### src/rtl/otter_alu_defs_pkg.sv
// Shared OTTER ALU definitions: operand width, alu_fun codes and the
// illegal-code set used by the optional checker (ALU_ILLEGAL_CHK_EN).
package otter_alu_defs;

    localparam int WIDTH = 32;

    localparam logic [3:0] ALU_ADD  = 4'd0;
    localparam logic [3:0] ALU_SLL  = 4'd1;
    localparam logic [3:0] ALU_SLT  = 4'd2;
    localparam logic [3:0] ALU_SLTU = 4'd3;
    localparam logic [3:0] ALU_XOR  = 4'd4;
    localparam logic [3:0] ALU_SRL  = 4'd5;
    localparam logic [3:0] ALU_OR   = 4'd6;
    localparam logic [3:0] ALU_AND  = 4'd7;
    localparam logic [3:0] ALU_SUB  = 4'd8;
    localparam logic [3:0] ALU_LUI  = 4'd9;
    localparam logic [3:0] ALU_SRA  = 4'd13;

    // Codes with no defined operation: 10, 11, 12, 14, 15
    function automatic logic is_illegal(input logic [3:0] fun);
        return (fun == 4'd10) || (fun == 4'd11) || (fun == 4'd12) ||
               (fun == 4'd14) || (fun == 4'd15);
    endfunction

endpackage

### src/rtl/riscv_alu.sv
// OTTER ALU: purely combinational, shift amount taken from srcB[4:0].
module riscv_alu
    import otter_alu_defs::*;
(
    input  logic [3:0]       alu_fun,
    input  logic [WIDTH-1:0] srcA,
    input  logic [WIDTH-1:0] srcB,
    output logic [WIDTH-1:0] result
);

    // Operation select; undefined codes produce 0
    always_comb begin
        result = '0;
        case (alu_fun)
            ALU_ADD:  result = srcA + srcB;
            ALU_SLL:  result = srcA << srcB[4:0];
            ALU_SLT:  result = {{(WIDTH-1){1'b0}}, $signed(srcA) < $signed(srcB)};
            ALU_SLTU: result = {{(WIDTH-1){1'b0}}, srcA < srcB};
            ALU_XOR:  result = srcA ^ srcB;
            ALU_SRL:  result = srcA >> srcB[4:0];
            ALU_OR:   result = srcA | srcB;
            ALU_AND:  result = srcA & srcB;
            ALU_SUB:  result = srcA - srcB;
            ALU_LUI:  result = srcA;
            ALU_SRA:  result = $unsigned($signed(srcA) >>> srcB[4:0]);
            default:  result = '0;
        endcase
    end

endmodule

### src/rtl/alu_share_arb.sv
// Two-port round-robin arbiter time-sharing a single riscv_alu.
// Each port owns a registered result slot with valid/ready backpressure;
// a slot may be refilled in the same cycle it drains.
// Optional: ALU_ILLEGAL_CHK_EN adds rsp0_err/rsp1_err and zeroes the
// result of undefined alu_fun codes.
module alu_share_arb
    import otter_alu_defs::*;
#(
    parameter bit PRIO_INIT = 1'b0,
    parameter int WIDTH     = otter_alu_defs::WIDTH
) (
    input  logic             clk,
    input  logic             rst,
    input  logic             req0_valid,
    output logic             req0_ready,
    input  logic [3:0]       req0_fun,
    input  logic [WIDTH-1:0] req0_a,
    input  logic [WIDTH-1:0] req0_b,
    output logic             rsp0_valid,
    input  logic             rsp0_ready,
    output logic [WIDTH-1:0] rsp0_result,
`ifdef ALU_ILLEGAL_CHK_EN
    output logic             rsp0_err,
    output logic             rsp1_err,
`endif
    input  logic             req1_valid,
    output logic             req1_ready,
    input  logic [3:0]       req1_fun,
    input  logic [WIDTH-1:0] req1_a,
    input  logic [WIDTH-1:0] req1_b,
    output logic             rsp1_valid,
    input  logic             rsp1_ready,
    output logic [WIDTH-1:0] rsp1_result
);

    logic                  last_grant;
    logic [1:0]            elig, grant, rsp_valid_q, rsp_rdy;
    logic [1:0][WIDTH-1:0] rsp_result_q;
    logic [3:0]            alu_fun;
    logic [WIDTH-1:0]      alu_a, alu_b, alu_y, slot_d;
    logic                  slot_err;

    assign rsp_rdy = {rsp1_ready, rsp0_ready};

    // A port competes only when its slot is empty or being drained this cycle
    assign elig = {req1_valid, req0_valid} & (~rsp_valid_q | rsp_rdy) & {2{~rst}};

    // Round-robin: on contention, the port not granted last time wins
    always_comb begin
        grant = 2'b00;
        case (elig)
            2'b01:   grant = 2'b01;
            2'b10:   grant = 2'b10;
            2'b11:   grant = last_grant ? 2'b01 : 2'b10;
            default: grant = 2'b00;
        endcase
    end

    assign req0_ready = grant[0];
    assign req1_ready = grant[1];

    // Granted port drives the ALU; idle cycles present all-zero operands
    always_comb begin
        alu_fun = '0;
        alu_a   = '0;
        alu_b   = '0;
        if (grant[0]) begin
            alu_fun = req0_fun;
            alu_a   = req0_a;
            alu_b   = req0_b;
        end else if (grant[1]) begin
            alu_fun = req1_fun;
            alu_a   = req1_a;
            alu_b   = req1_b;
        end
    end

    riscv_alu u_alu (
        .alu_fun (alu_fun),
        .srcA    (alu_a),
        .srcB    (alu_b),
        .result  (alu_y)
    );

`ifdef ALU_ILLEGAL_CHK_EN
    assign slot_err = is_illegal(alu_fun);
    assign slot_d   = slot_err ? '0 : alu_y;
`else
    assign slot_err = 1'b0;
    assign slot_d   = alu_y;
`endif

    // Grant history; initialised so PRIO_INIT wins the first tie
    always_ff @(posedge clk) begin
        if (rst)
            last_grant <= ~PRIO_INIT;
        else if (|grant)
            last_grant <= grant[1];
    end

    // Result slots: load on grant, else clear valid on consume, else hold
    logic [1:0] rsp_err_q;
    always_ff @(posedge clk) begin
        if (rst) begin
            rsp_valid_q  <= '0;
            rsp_result_q <= '0;
            rsp_err_q    <= '0;
        end else begin
            for (int p = 0; p < 2; p++) begin
                if (grant[p]) begin
                    rsp_valid_q[p]  <= 1'b1;
                    rsp_result_q[p] <= slot_d;
                    rsp_err_q[p]    <= slot_err;
                end else if (rsp_rdy[p] && rsp_valid_q[p]) begin
                    rsp_valid_q[p]  <= 1'b0;
                end
            end
        end
    end

    assign rsp0_valid  = rsp_valid_q[0];
    assign rsp1_valid  = rsp_valid_q[1];
    assign rsp0_result = rsp_result_q[0];
    assign rsp1_result = rsp_result_q[1];
`ifdef ALU_ILLEGAL_CHK_EN
    assign rsp0_err    = rsp_err_q[0];
    assign rsp1_err    = rsp_err_q[1];
`else
    logic unused_err;
    assign unused_err  = ^rsp_err_q;
`endif

endmodule

### config.mk
export PLATFORM = ihp-sg13g2
export DESIGN_NAME = alu_share_arb
export DESIGN_NICKNAME = d
export VERILOG_FILES = /design/src/rtl/otter_alu_defs_pkg.sv /design/src/rtl/riscv_alu.sv /design/src/rtl/alu_share_arb.sv
export SDC_FILE = /design/constraint.sdc
export NUM_CORES = 1
export LEC_CHECK = 0
export ABC_AREA = 1
export ABC_CLOCK_PERIOD_IN_PS = 4040
export BUFFER_PORTS_ARGS = -buffer_cell sg13g2_buf_2
export CORE_UTILIZATION = 42
export DETAILED_ROUTE_END_ITERATION = 7
export GPL_TIMING_DRIVEN = 0
export HOLD_SLACK_MARGIN = 0.05
export PLACE_DENSITY = 0.6
export SLEW_MARGIN = 25
export SYNTH_ARGS = -nofsm -noshare
export SYNTH_HDL_FRONTEND = slang
export SYNTH_HIERARCHICAL = 1
export SYNTH_SLANG_ARGS = --single-unit
### constraint.sdc
create_clock -name clk -period 4.04 [get_ports clk]
set_input_delay 0.404 -clock clk [delete_from_list [all_inputs] [get_ports clk]]
set_output_delay 0.404 -clock clk [all_outputs]
set_load 0.02 [all_outputs]
Yosys cells after proc, flatten, opt, wreduce, memory -nomap -nowiden
Index checks and enable logic that the tools add are counted.
- muxes and demuxes: 13
- order comparisons: 2
- $add $sub $neg: 2
- reduce and logical (&&, ||, !) cells: 6
- bitwise logic cells: 8
- equality and inequality tests: 13
- shift-type cells: 3
- operator list (cell ; count):
    $pmux W32 S11 ; 1
    $mux W32 ; 4
    $lt A32 B32 Y1 ; 2
    $add A32 B32 Y32 ; 1
    $and A32 B32 Y32 ; 1
    $or A32 B32 Y32 ; 1
    $shl A32 B5 Y32 ; 1
    $shr A32 B5 Y32 ; 1
    $sshr A32 B5 Y32 ; 1
    $sub A32 B32 Y32 ; 1
    $xor A32 B32 Y32 ; 1
    $eq A4 B3 Y1 const B ; 4
    $eq A4 B4 Y1 const B ; 3
    $eq A4 B2 Y1 const B ; 2
    $mux W4 ; 2
    $pmux W2 S3 ; 1
    $and A2 B2 Y2 ; 2
    $eq A2 B2 Y1 const B ; 2
    $eq A4 B1 Y1 const B ; 1
    $logic_not A4 Y1 ; 1
    $mux W1 ; 4
    $reduce_bool A2 Y1 ; 2
    $eq A2 B1 Y1 const B ; 1
    $logic_and A1 B1 Y1 ; 2
    other kinds (5) ; 5
- output and inout port bits: 68
- input bits: 142
- bits in registers: 67

Longest topological paths before layout
Gate-level depths: netlist (run 1).
- depth in word-level cells: 10
- gate-level depth with buffers: 52
- gate-level depth less buffers: 48

Cells and area by module
Netlist (run 1), hierarchy kept.
- by module, submodules not included (module ; area each (um^2) ; seq. area each (um^2) ; cells an instance ; instances):
    riscv_alu ; 12553.9 ; 0.0 ; 1469 ; 1
    alu_share_arb ; 8462.4 ; 3282.2 ; 612 ; 1

Least setup slack after synthesis (run 1)
No wires, ideal clock.
- kind: input to register
- from: input rst
- to: register rsp_result_q, in the netlist rsp0_result[28]
- library setup time: 0.118 ns
- data required time: 3.922 ns
- arrival: 3.328 ns
- slack: 0.595 ns
- stages on the path: 42
- path through: buf_4 nor3_2 buf_8 buf_8 nand3_1 nand2_1 buf_16 nand2_2 o21ai_1 o21ai_1 nand2_2 nand3_1 nand2b_2 nand3_1 nand2_2 inv_2 o21ai_1 nand3_1 [... 6 more ...] inv_2 nand2_1 nand2_2 nand3_1 nand2_2 nand3_1 nand2_2 nand2_1 nand2_2 nand2_2 nand2b_2 a21oi_1 xnor2_1 nor2_1 nor2b_1 o21ai_1 nand3_1 nand2_1
- word-level cells in the longest chain between the ends: 8
- elaborated cells on any way between the ends: 32
- those cells by class: 2 x add/sub; 13 x eq/ne; 3 x shift; 8 x mux; 5 x bitwise; 1 x reduce/logical
- RTL lines (item ; RTL line ; text):
    start: declaration ; alu_share_arb.sv:13 ; input logic rst,
    $not A1 Y1 (*) ; alu_share_arb.sv:46 ; assign elig = {req1_valid, req0_valid} & (~rsp_valid_q | rsp_rdy) & {2{~rst}};
    $and A2 B2 Y2 (*) ; alu_share_arb.sv:46 ;
    $eq A2 B2 Y1 or $eq A2 B1 Y1 (tied branches) ; alu_share_arb.sv:51 ; case (elig)
    $pmux W2 S3 (*) ; alu_share_arb.sv:51 ;
    $mux W32 ; alu_share_arb.sv:71 ; end else if (grant[1]) begin
    $mux W32 (*) ; alu_share_arb.sv:67 ; if (grant[0]) begin
    net alu_b[0] ; alu_share_arb.sv:40 ; logic [WIDTH-1:0] alu_a, alu_b, alu_y, slot_d;
    $sub A32 B32 Y32 (tied with other cells) ; riscv_alu.sv:23 ; ALU_SUB: result = srcA - srcB;
    $pmux W32 S11 (*) ; riscv_alu.sv:14 ; case (alu_fun)
    net alu_y[28] ; alu_share_arb.sv:40 ;
    end signal: indexed assignment ; alu_share_arb.sv:112 ; rsp_result_q[p] <= slot_d;
    end: declaration ; alu_share_arb.sv:38 ; logic [1:0][WIDTH-1:0] rsp_result_q;
The timed path passes the listed nets; every way through them passes the cells marked *.
A chain may end at the register's enable or synchronous reset.

Worst setup path after layout (run 1)
- from: register rsp_valid_q[0]
- to: register rsp_result_q, in the netlist rsp0_result[2]
- word-level cells in the longest chain between the ends: 10
- elaborated cells on any way between the ends: 34
- those cells by class: 2 x add/sub; 13 x eq/ne; 3 x shift; 8 x mux; 7 x bitwise; 1 x reduce/logical
- RTL lines (item ; RTL line ; text):
    start: declaration ; alu_share_arb.sv:37 ; logic [1:0] elig, grant, rsp_valid_q, rsp_rdy;
    start signal: assignment ; alu_share_arb.sv:105 ; rsp_valid_q <= '0;
    start signal: indexed assignment ; alu_share_arb.sv:111 ; rsp_valid_q[p] <= 1'b1;
    start signal: indexed assignment ; alu_share_arb.sv:115 ; rsp_valid_q[p] <= 1'b0;
    $not A2 Y2 (*) ; alu_share_arb.sv:46 ;
    $or A2 B2 Y2 (*) ; alu_share_arb.sv:46 ;
    $and A2 B2 Y2 (*) (2 in a row) ; alu_share_arb.sv:46 ;
    $eq A2 B2 Y1 or $eq A2 B1 Y1 (tied branches) ; alu_share_arb.sv:51 ;
    $pmux W2 S3 (*) ; alu_share_arb.sv:51 ;
    $mux W32 ; alu_share_arb.sv:71 ;
    $mux W32 (*) ; alu_share_arb.sv:67 ;
    net alu_b[0] ; alu_share_arb.sv:40 ;
    $sub A32 B32 Y32 (tied with other cells) ; riscv_alu.sv:23 ;
    $pmux W32 S11 (*) ; riscv_alu.sv:14 ;
    net alu_y[2] ; alu_share_arb.sv:40 ;
Marks and branches as above.

==> results of run 1 <==
==> registers in the layout, summed over array words and instances (netlist names) <==
name         count
last_grant       1
rsp0_result     32
rsp1_result     32
rsp_valid_q      2
==> report_power, final <==
part	internal (mW)	switching, mW	total (mW)
Clock	0.601	0.259	0.862
Sequential	0.984	0.0210	1.01
Combinational	0.544	0.883	1.43
Total	2.13	1.16	3.29
==> Yosys cell counts, drive strengths merged, types with 4 or more instances <==
| master | n | area, sq um |
|---|---|---|
| nor3 | 19 | 187 |
| inv | 199 | 1090 |
| nor2 | 178 | 1300 |
| o21ai | 136 | 1230 |
| a22oi | 46 | 499 |
| xnor2 | 7 | 102 |
| and3 | 4 | 50.8 |
| nor2b | 80 | 726 |
| nor4 | 5 | 54.4 |
| a21oi | 205 | 1870 |
| a221oi | 25 | 363 |
| mux2 | 27 | 490 |
| buf | 165 | 1980 |
| and2 | 7 | 63.5 |
| dfrbpq | 67 | 3280 |
| a21o | 23 | 292 |
| nand3 | 281 | 2550 |
| nand2b | 47 | 454 |
| nand3b | 9 | 114 |
| nand4 | 15 | 163 |
| nand2 | 529 | 4070 |
==> repair_timing <==
action,in CTS,in global routing
resized for setup,33,100
setup buffers,80,124
endpoints found under the hold margin,0,0
setup endpoints to repair,58,25
pin swaps,17,53
==> kinds of logic (layout without fill, tap and decap cells) <==
family	count (synthesis)	in the layout	share of synthesized area
muxes	27	27	0.0233
xor gates and xnor gates	7	7	0.00483
AOI/OAI and AO/OA	435	435	0.202
and+or+nand+nor	1180	1180	0.467
buffers and inverters	364	932	0.146
other	1	67	0.000345
DFF	67	67	0.156
==> worst min-delay path: stages (launching register included) <==
cell and delay [ps]:
dfrbpq_2 190, nand2_2 40, o21ai_1 50
==> layout make-up <==
cell class | instances | area [sq um]
flip-flops and latches | 67 | 3290
clock inverters | 13 | 70.8
plain buffers | 162 | 2080
multi-input cells | 1649 | 14800
fillers | 3116 | 21500
repair buffers | 541 | 4790
tie cells | 67 | 486
inverters | 199 | 1100
clock buffers | 17 | 749
==> layer usage <==
metal,share of wire,vias to the layer above
Metal3,0.42,1230
Metal5,0.0078,-
Metal1,-,8123
Metal4,0.14,68
Metal2,0.44,7706
==> how the worst max path moves through the flow <==
stage | endpoint | cells after the start | from | slack [ps]
5_1_grt | rsp0_result[3] | 52 | rsp_valid_q[0] | -430
3_3_place_gp | rsp0_result[30] | 45 | rsp1_ready | -180
3_5_place_dp | rsp1_result[28] | 45 | rst | -1200
6_report | rsp0_result[2] | 52 | rsp_valid_q[0] | -230
4_1_cts | rsp1_result[31] | 51 | rsp_valid_q[0] | 0.9
2_1_floorplan | rsp0_result[28] | 42 | rst | 590
==> impl_metrics.toml, run 1 <==
[run_status]
status = "complete, but fails checks"
violations = "fanout limit, setup timing"

[pwr]
power_density_nw_per_um2 = 120
peakVddDrop_v = 0.00472
p_leak_nw = 1460
total_power_mw = 3.29

[routing]
wl_metal2_um = 36200
wl_per_cell_um = 30.6
wl_um = 83100
wl_metal3_um = 34700
drt_drc_violations_left = 0
dr.pass1.iters = 4
wl_metal4_um = 11600
detail-route-antenna-nets = 0
via_per_inst = 6.31
dr.first_iter.drc_count = 1846
vias = 17100

[finish]
drive_above_1_share = 0.167
final_cell_mix = "434 x nand2_1, 400 x buf_1, 281 x nand3_1"
fin_util = 0.560
finalNetCount = 2846
design_area_sq_um = 27400
antenna_cells = 0
fin_cells = 2715
area_growth_pct = 30.4
final_common_cell = "nand2_1"

[sta]
setup_viol = 4
slew_violations = 0
tightest_slew_ps = 401
fin_hold_ws_ps = 317
worst_clock_skew_ps = 10.1
timing.final.crit_share = 1.06
maxClockFrequency_mhz = 234
fin_tns_setup_ps = -843
slew_headroom = 0.840
post-route-min-period_ps = 4270
setup_slack_ps = -226
rsz0062_at_grt = "yes"
hold_viol_final = 0
drv_fanout = 1

[placed_design]
dp.cells = 2485
placed_area_sq_um = 24300
hpwl_um = 68300
numPortBuffers = 208
place.gp.congestion = 0.665
place_ws_ps = -1200

[min_path]
hold_path_class = "register to register"
hold_depth = 2
hold_start = "rsp_valid_q[0]"
holdPathEnd = "rsp_valid_q[0]"

[synth]
ys_seq_area_frac = 0.156
yosysWarnings = 4
ys.flop_type = "dfrbpq_1"
ys_seq_elements = 67
syn_avg_cell_area_sq_um = 10.1
synthCells = 2081
netlist_area_sq_um = 21000
synthDistinctLibCells = 36

[critical_path]
arrival_ps = 4450
ff2ff_path_depth = 52
crit_path_top_delay_cell = "or3_1"
cp.buffers_inverters = 40
critical_path.most_common_cell = "buf_1"
cp_slowest_stage_delay_ps = 210
endpoint_kind = "register"
regToRegStartpoint = "rsp_valid_q[0]"
crit_family = "buffers and inverters"
cp.required_ps = 4220
worstReg2RegEnd = "rsp0_result[2]"
path_class = "register to register"
reg2reg_slack_ps = -230
worstSetupStartpointType = "register"
cp_max_fo = 8

[grt]
busiest_layer = "Metal2"
use_metal4 = 0.0320
gr-usage-all-layers = 0.155
use_metal3 = 0.235
grt.metal2_usage = 0.366
grt_max_degree = 17
grt_pass1_wl_um = 116000
grt_pass1_vias = 15600
grt_overflow = 0
antenna_found_initial = 0

[die]
num_tap_cells = 0
rows = 58
floorplan.die_area_sq_um = 66900
io_pins = 210
die_x_um = 259
core_area_sq_um = 48900
die_h_um = 259
start_util = 0.430

[clocking]
htree_num_levels = 4
postCtsHoldBufs = 0
clock_sinks = 67
clock_latency_ps = 300
cts_tree = "done"
cts_buffers = 17
cts.reportedPaths.clkPinSlew_ps = 30
cts_root_buf = "buf_8"
max-clock-path-buffers = 2

[flow_run]
maxCapViolations = 0
Note: power is estimated with default switching activity, not from simulation.
==> inputs of run 2 (changes only) <==
Settings changed: ABC_CLOCK_PERIOD_IN_PS 4040 to 5550.
Clock period 4.04 ns to 5.55 ns, I/O delays scaled along.
==> impl_metrics.toml, run 2 (synthesized netlist as in run 1, its figures left out) <==
[pwr]
p_sw_frac = 0.352
power_density_nw_per_um2 = 90.8
p_seq_frac = 0.320
power_frac_comb = 0.404
p_leak_nw = 1570
switchingPower_mw = 0.804
clkPwrFrac = 0.276
total_power_mw = 2.28
peakVddDrop_v = 0.00273
p_int_mw = 1.48

[sta]
slew_violations = 0
worst_clock_skew_ps = 9.08
tightest_slew_ps = 801
drv_fanout = 1
slew_headroom = 0.680
rsz0062_at_grt = "no"
post-route-min-period_ps = 5100
fin_tns_setup_ps = 0
timing.final.crit_share = 0.918
setup_viol = 0
fin_hold_ws_ps = 340
maxClockFrequency_mhz = 196
hold_viol_final = 0

[finish]
finalNetCount = 2646
final_cell_mix = "465 x nand2_1, 281 x nand3_1, 226 x buf_1"
drive_above_1_share = 0.148
final.fill_count = 3238
area_growth_pct = 19.7
antenna_cells = 0
final_common_cell = "nand2_1"

[placed_design]
numPortBuffers = 208
hpwl_um = 68300
place.gp.congestion = 0.665

[critical_path]
cp_slowest_stage_delay_ps = 460
cp.required_ps = 5730
crit_path_top_delay_cell = "buf_1"
worstSetupStartpointType = "input port"
endpoint_kind = "register"
cp_max_fo = 8
arrival_ps = 5280
path_class = "input port to register"

[flow_run]
maxCapViolations = 0

[die]
num_tap_cells = 0
rows = 58
floorplan.die_area_sq_um = 66900
start_util = 0.430
io_pins = 210
die_x_um = 259
core_area_sq_um = 48900
die_h_um = 259

[routing]
dr.first_iter.drc_count = 1563
drt_drc_violations_left = 0
wl_um = 79500
wl_per_cell_um = 31.6
dr.pass1.iters = 5
detail-route-antenna-nets = 0
via_per_inst = 6.42
vias = 16100

[clocking]
cts_buffers = 17
cts_tree = "done"
cts-resized-gates = 0
cts.reportedPaths.clkPinSlew_ps = 30
clock_sinks = 67
postCtsHoldBufs = 0
post-cts-setup-buffer-count = 0
cts_root_buf = "buf_8"
max-clock-path-buffers = 2
htree_num_levels = 4
clock_latency_ps = 300

[run_status]
status = "complete, but fails checks"
violations = "fanout limit"

[grt]
grt_pass1_vias = 15200
grt_overflow = 0
antenna_found_initial = 0
gr-usage-all-layers = 0.152
grt_pass1_wl_um = 113000
grt_max_degree = 17

[min_path]
hold_path_class = "register to register"
-- run 2: cell types whose count changed in the layout (fill, tap and decap cells not counted), moves of 5 or more --
cell,delta
inv_2,-8
a21oi_2,-5
nand2_1,+31
inv_1,+8
buf_8,-9
a21oi_1,+5
buf_2,-7
nor2_1,+8
nor2_2,-8
nand2_2,-31
buf_16,-12
buf_1,-174
-- run 2: cell type report --
cell class,count,area [sq um],share of cell area
multi-input cells,1649,14700,0.583
tie cells,67,486,0.0193
flip-flops and latches,67,3280,0.131
repair buffers,338,2830,0.113
plain buffers,165,1980,0.0787
clock buffers,17,749,0.0298
clock inverters,13,70.8,0.00281
inverters,199,1090,0.0433
-- run 2: worst paths after layout --
kind / to / from / cells after the start / slack (ps)
min reg2reg: rsp_valid_q[0] / rsp_valid_q[0] / 2 / 340
max: rsp1_result[31] / req0_valid / 50 / 450
max reg2reg: rsp1_result[31] / rsp_valid_q[0] / 50 / 550
min: rsp_valid_q[0] / rsp_valid_q[0] / 2 / 340
-- run 2: per-layer routing --
| metal | part of all wire | vias up | routed length, um | track usage |
|---|---|---|---|---|
| Metal3 | 0.43 | 1070 | 34000 | 0.234 |
| Metal2 | 0.44 | 7296 | 35200 | 0.361 |
| Metal1 | - | 7724 | - | - |
| Metal5 | 0.0081 | - | 641 | 0.00141 |
| Metal4 | 0.12 | 56 | 9650 | 0.0266 |
-- run 2: metrics by stage --
stage	setup slack [ps]	instances	util	area, sq um
detailed placement	163	2485	0.497	24300
global route	57.1	2515	0.514	25100
CTS	448	2515	0.514	25100
finish	453	2515	0.514	25100
floorplan	1950	2147	-	21500
global placement	1170	2355	0.478	23400
-- run 2: power by group through the flow --
stage / clock, mW / combinational [mW] / sequential [mW]
floorplan: 0 / 0.546 / 0.759
finish: 0.630 / 0.922 / 0.731
global route: 0.654 / 0.995 / 0.735
global placement: 0 / 0.849 / 0.736
detailed placement: 0 / 0.898 / 0.736
CTS: 0.634 / 0.901 / 0.731
-- run 2: worst max-delay path, delay by kind of cell --
family	cells	cell delay [ps]
AO/OA/AOI/OAI	2	370
buffers and inverters	8	1360
AND/OR/NAND/NOR	40	2960
==> inputs of run 3 (changes only) <==
Settings changed: ABC_CLOCK_PERIOD_IN_PS 5550 to 4600, PLACE_DENSITY 0.6 to 0.62.
Clock period 5.55 ns to 4.6 ns, I/O delays scaled along.
==> impl_metrics.toml, run 3 (synthesized netlist as in run 1, its figures left out) <==
[run_status]
status = "finished, final reports clean"

[finish]
fin_cells = 2523
finalNetCount = 2664
drive_above_1_share = 0.155
final_cell_mix = "464 x nand2_1, 281 x nand3_1, 227 x buf_1"
area_growth_pct = 20.3
final.fill_count = 3232
final_common_cell = "nand2_1"
antenna_cells = 0

[critical_path]
cp.required_ps = 4770
cp_slowest_stage_delay_ps = 150
arrival_ps = 4430
critical_path.most_common_cell = "nand2_2"
cp_max_fo = 8
reg2reg_slack_ps = 360
crit_path_top_delay_cell = "o21ai_1"
path_class = "input port to register"
worstSetupStartpointType = "input port"
ff2ff_path_depth = 46
endpoint_kind = "register"

[routing]
detail-route-antenna-nets = 0
dr.pass1.iters = 5
drt_drc_violations_left = 0
wl_per_cell_um = 31.4
dr.first_iter.drc_count = 1745
via_per_inst = 6.47
vias = 16300
wl_um = 79300

[die]
die_x_um = 259
rows = 58
num_tap_cells = 0
die_h_um = 259
start_util = 0.430
io_pins = 210
floorplan.die_area_sq_um = 66900
core_area_sq_um = 48900

[placed_design]
place_ws_ps = -737
hpwl_um = 67800
place.gp.congestion = 0.668
dp.cells = 2485
numPortBuffers = 208

[pwr]
peakVddDrop_v = 0.00487
p_leak_nw = 1570
total_power_mw = 2.75
power_density_nw_per_um2 = 109
p_sw_frac = 0.352
power_frac_comb = 0.406
switchingPower_mw = 0.969
p_seq_frac = 0.321
clkPwrFrac = 0.273
p_int_mw = 1.78

[clocking]
cts_buffers = 25
htree_num_levels = 4
max-clock-path-buffers = 3
postCtsHoldBufs = 0
cts_tree = "done"
cts_root_buf = "buf_8"
cts.reportedPaths.clkPinSlew_ps = 30
clock_latency_ps = 290
clock_sinks = 67

[sta]
maxClockFrequency_mhz = 235
fin_hold_ws_ps = 327
setup_viol = 0
post-route-min-period_ps = 4260
slew_headroom = 0.692
hold_viol_final = 0
tightest_slew_ps = 771
fin_tns_setup_ps = 0
rsz0062_at_grt = "yes"
drv_fanout = 0
slew_violations = 0
timing.final.crit_share = 0.925
setup_slack_ps = 343
worst_clock_skew_ps = 8.19

[grt]
grt_max_degree = 9
grt_pass1_wl_um = 114000
gr-usage-all-layers = 0.152
antenna_found_initial = 0
grt_overflow = 0
grt_pass1_vias = 15400

[flow_run]
maxCapViolations = 0

[min_path]
hold_depth = 2
hold_path_class = "register to register"
-- run 3: cell types whose count changed in the layout (fill, tap and decap cells not counted) --
| cell | previous run | this run |
|---|---|---|
| buf_2 | 220 | 223 |
| inv_1 | 209 | 199 |
| buf_4 | 21 | 22 |
| nand2_2 | 64 | 65 |
| nand2_1 | 465 | 464 |
| buf_16 | 17 | 9 |
| buf_8 | 36 | 57 |
| buf_1 | 226 | 227 |
-- run 3: worst paths after layout --
check | start | endpoint
max | req1_valid | rsp0_result[30]
min | rsp_valid_q[0] | rsp_valid_q[0]
max reg2reg | rsp_valid_q[0] | rsp0_result[30]
min reg2reg | rsp_valid_q[0] | rsp_valid_q[0]
-- run 3: worst max-delay path: cells and delay by family --
| family | cells | cell delay (ps) |
|---|---|---|
| buf+inv | 10 | 820 |
| simple gates | 31 | 2510 |
| compound gates | 5 | 580 |
-- run 3: repair_timing --
action | 4_1_cts | 5_1_grt
setup buffers | 0 | 10
pin swaps | 0 | 7
setup endpoints to repair | 19 | 19
resized for setup | 8 | 14
-- run 3: stage by stage --
stage / utilization / instance area [sq um]
floorplan: - / 21500
global placement: 0.478 / 23400
detailed placement: 0.497 / 24300
CTS: 0.514 / 25100
global route: 0.517 / 25300
finish: 0.517 / 25300
-- run 3: area by class of cell --
cell class	count	area, sq um	share of cell area
timing repair buffer	348	2990	0.118
multi-input combinational	1649	14700	0.580
sequential	67	3280	0.130
tie	67	486	0.0192
buffer	165	1990	0.0787
clock buffer	25	764	0.0302
inverter	199	1090	0.0431
clock inverter	3	16.3	0.000646
-- run 3: per-layer routing --
| layer | vias to the layer above | GRT usage | share of wire | wire, um |
|---|---|---|---|---|
| Metal2 | 7385 | 0.358 | 0.43 | 34200 |
| Metal3 | 1128 | 0.236 | 0.43 | 34200 |
| Metal1 | 7740 | - | - | - |
| Metal4 | 60 | 0.0273 | 0.13 | 10400 |
| Metal5 | - | 0.000209 | 0.0064 | 504 |
-- run 3: power by group through the flow --
stage | clock, mW | sequential, mW | combinational, mW
floorplan | 0 | 0.915 | 0.658
global placement | 0 | 0.889 | 1.02
detailed placement | 0 | 0.889 | 1.08
CTS | 0.752 | 0.884 | 1.08
global route | 0.781 | 0.888 | 1.21
finish | 0.752 | 0.883 | 1.12
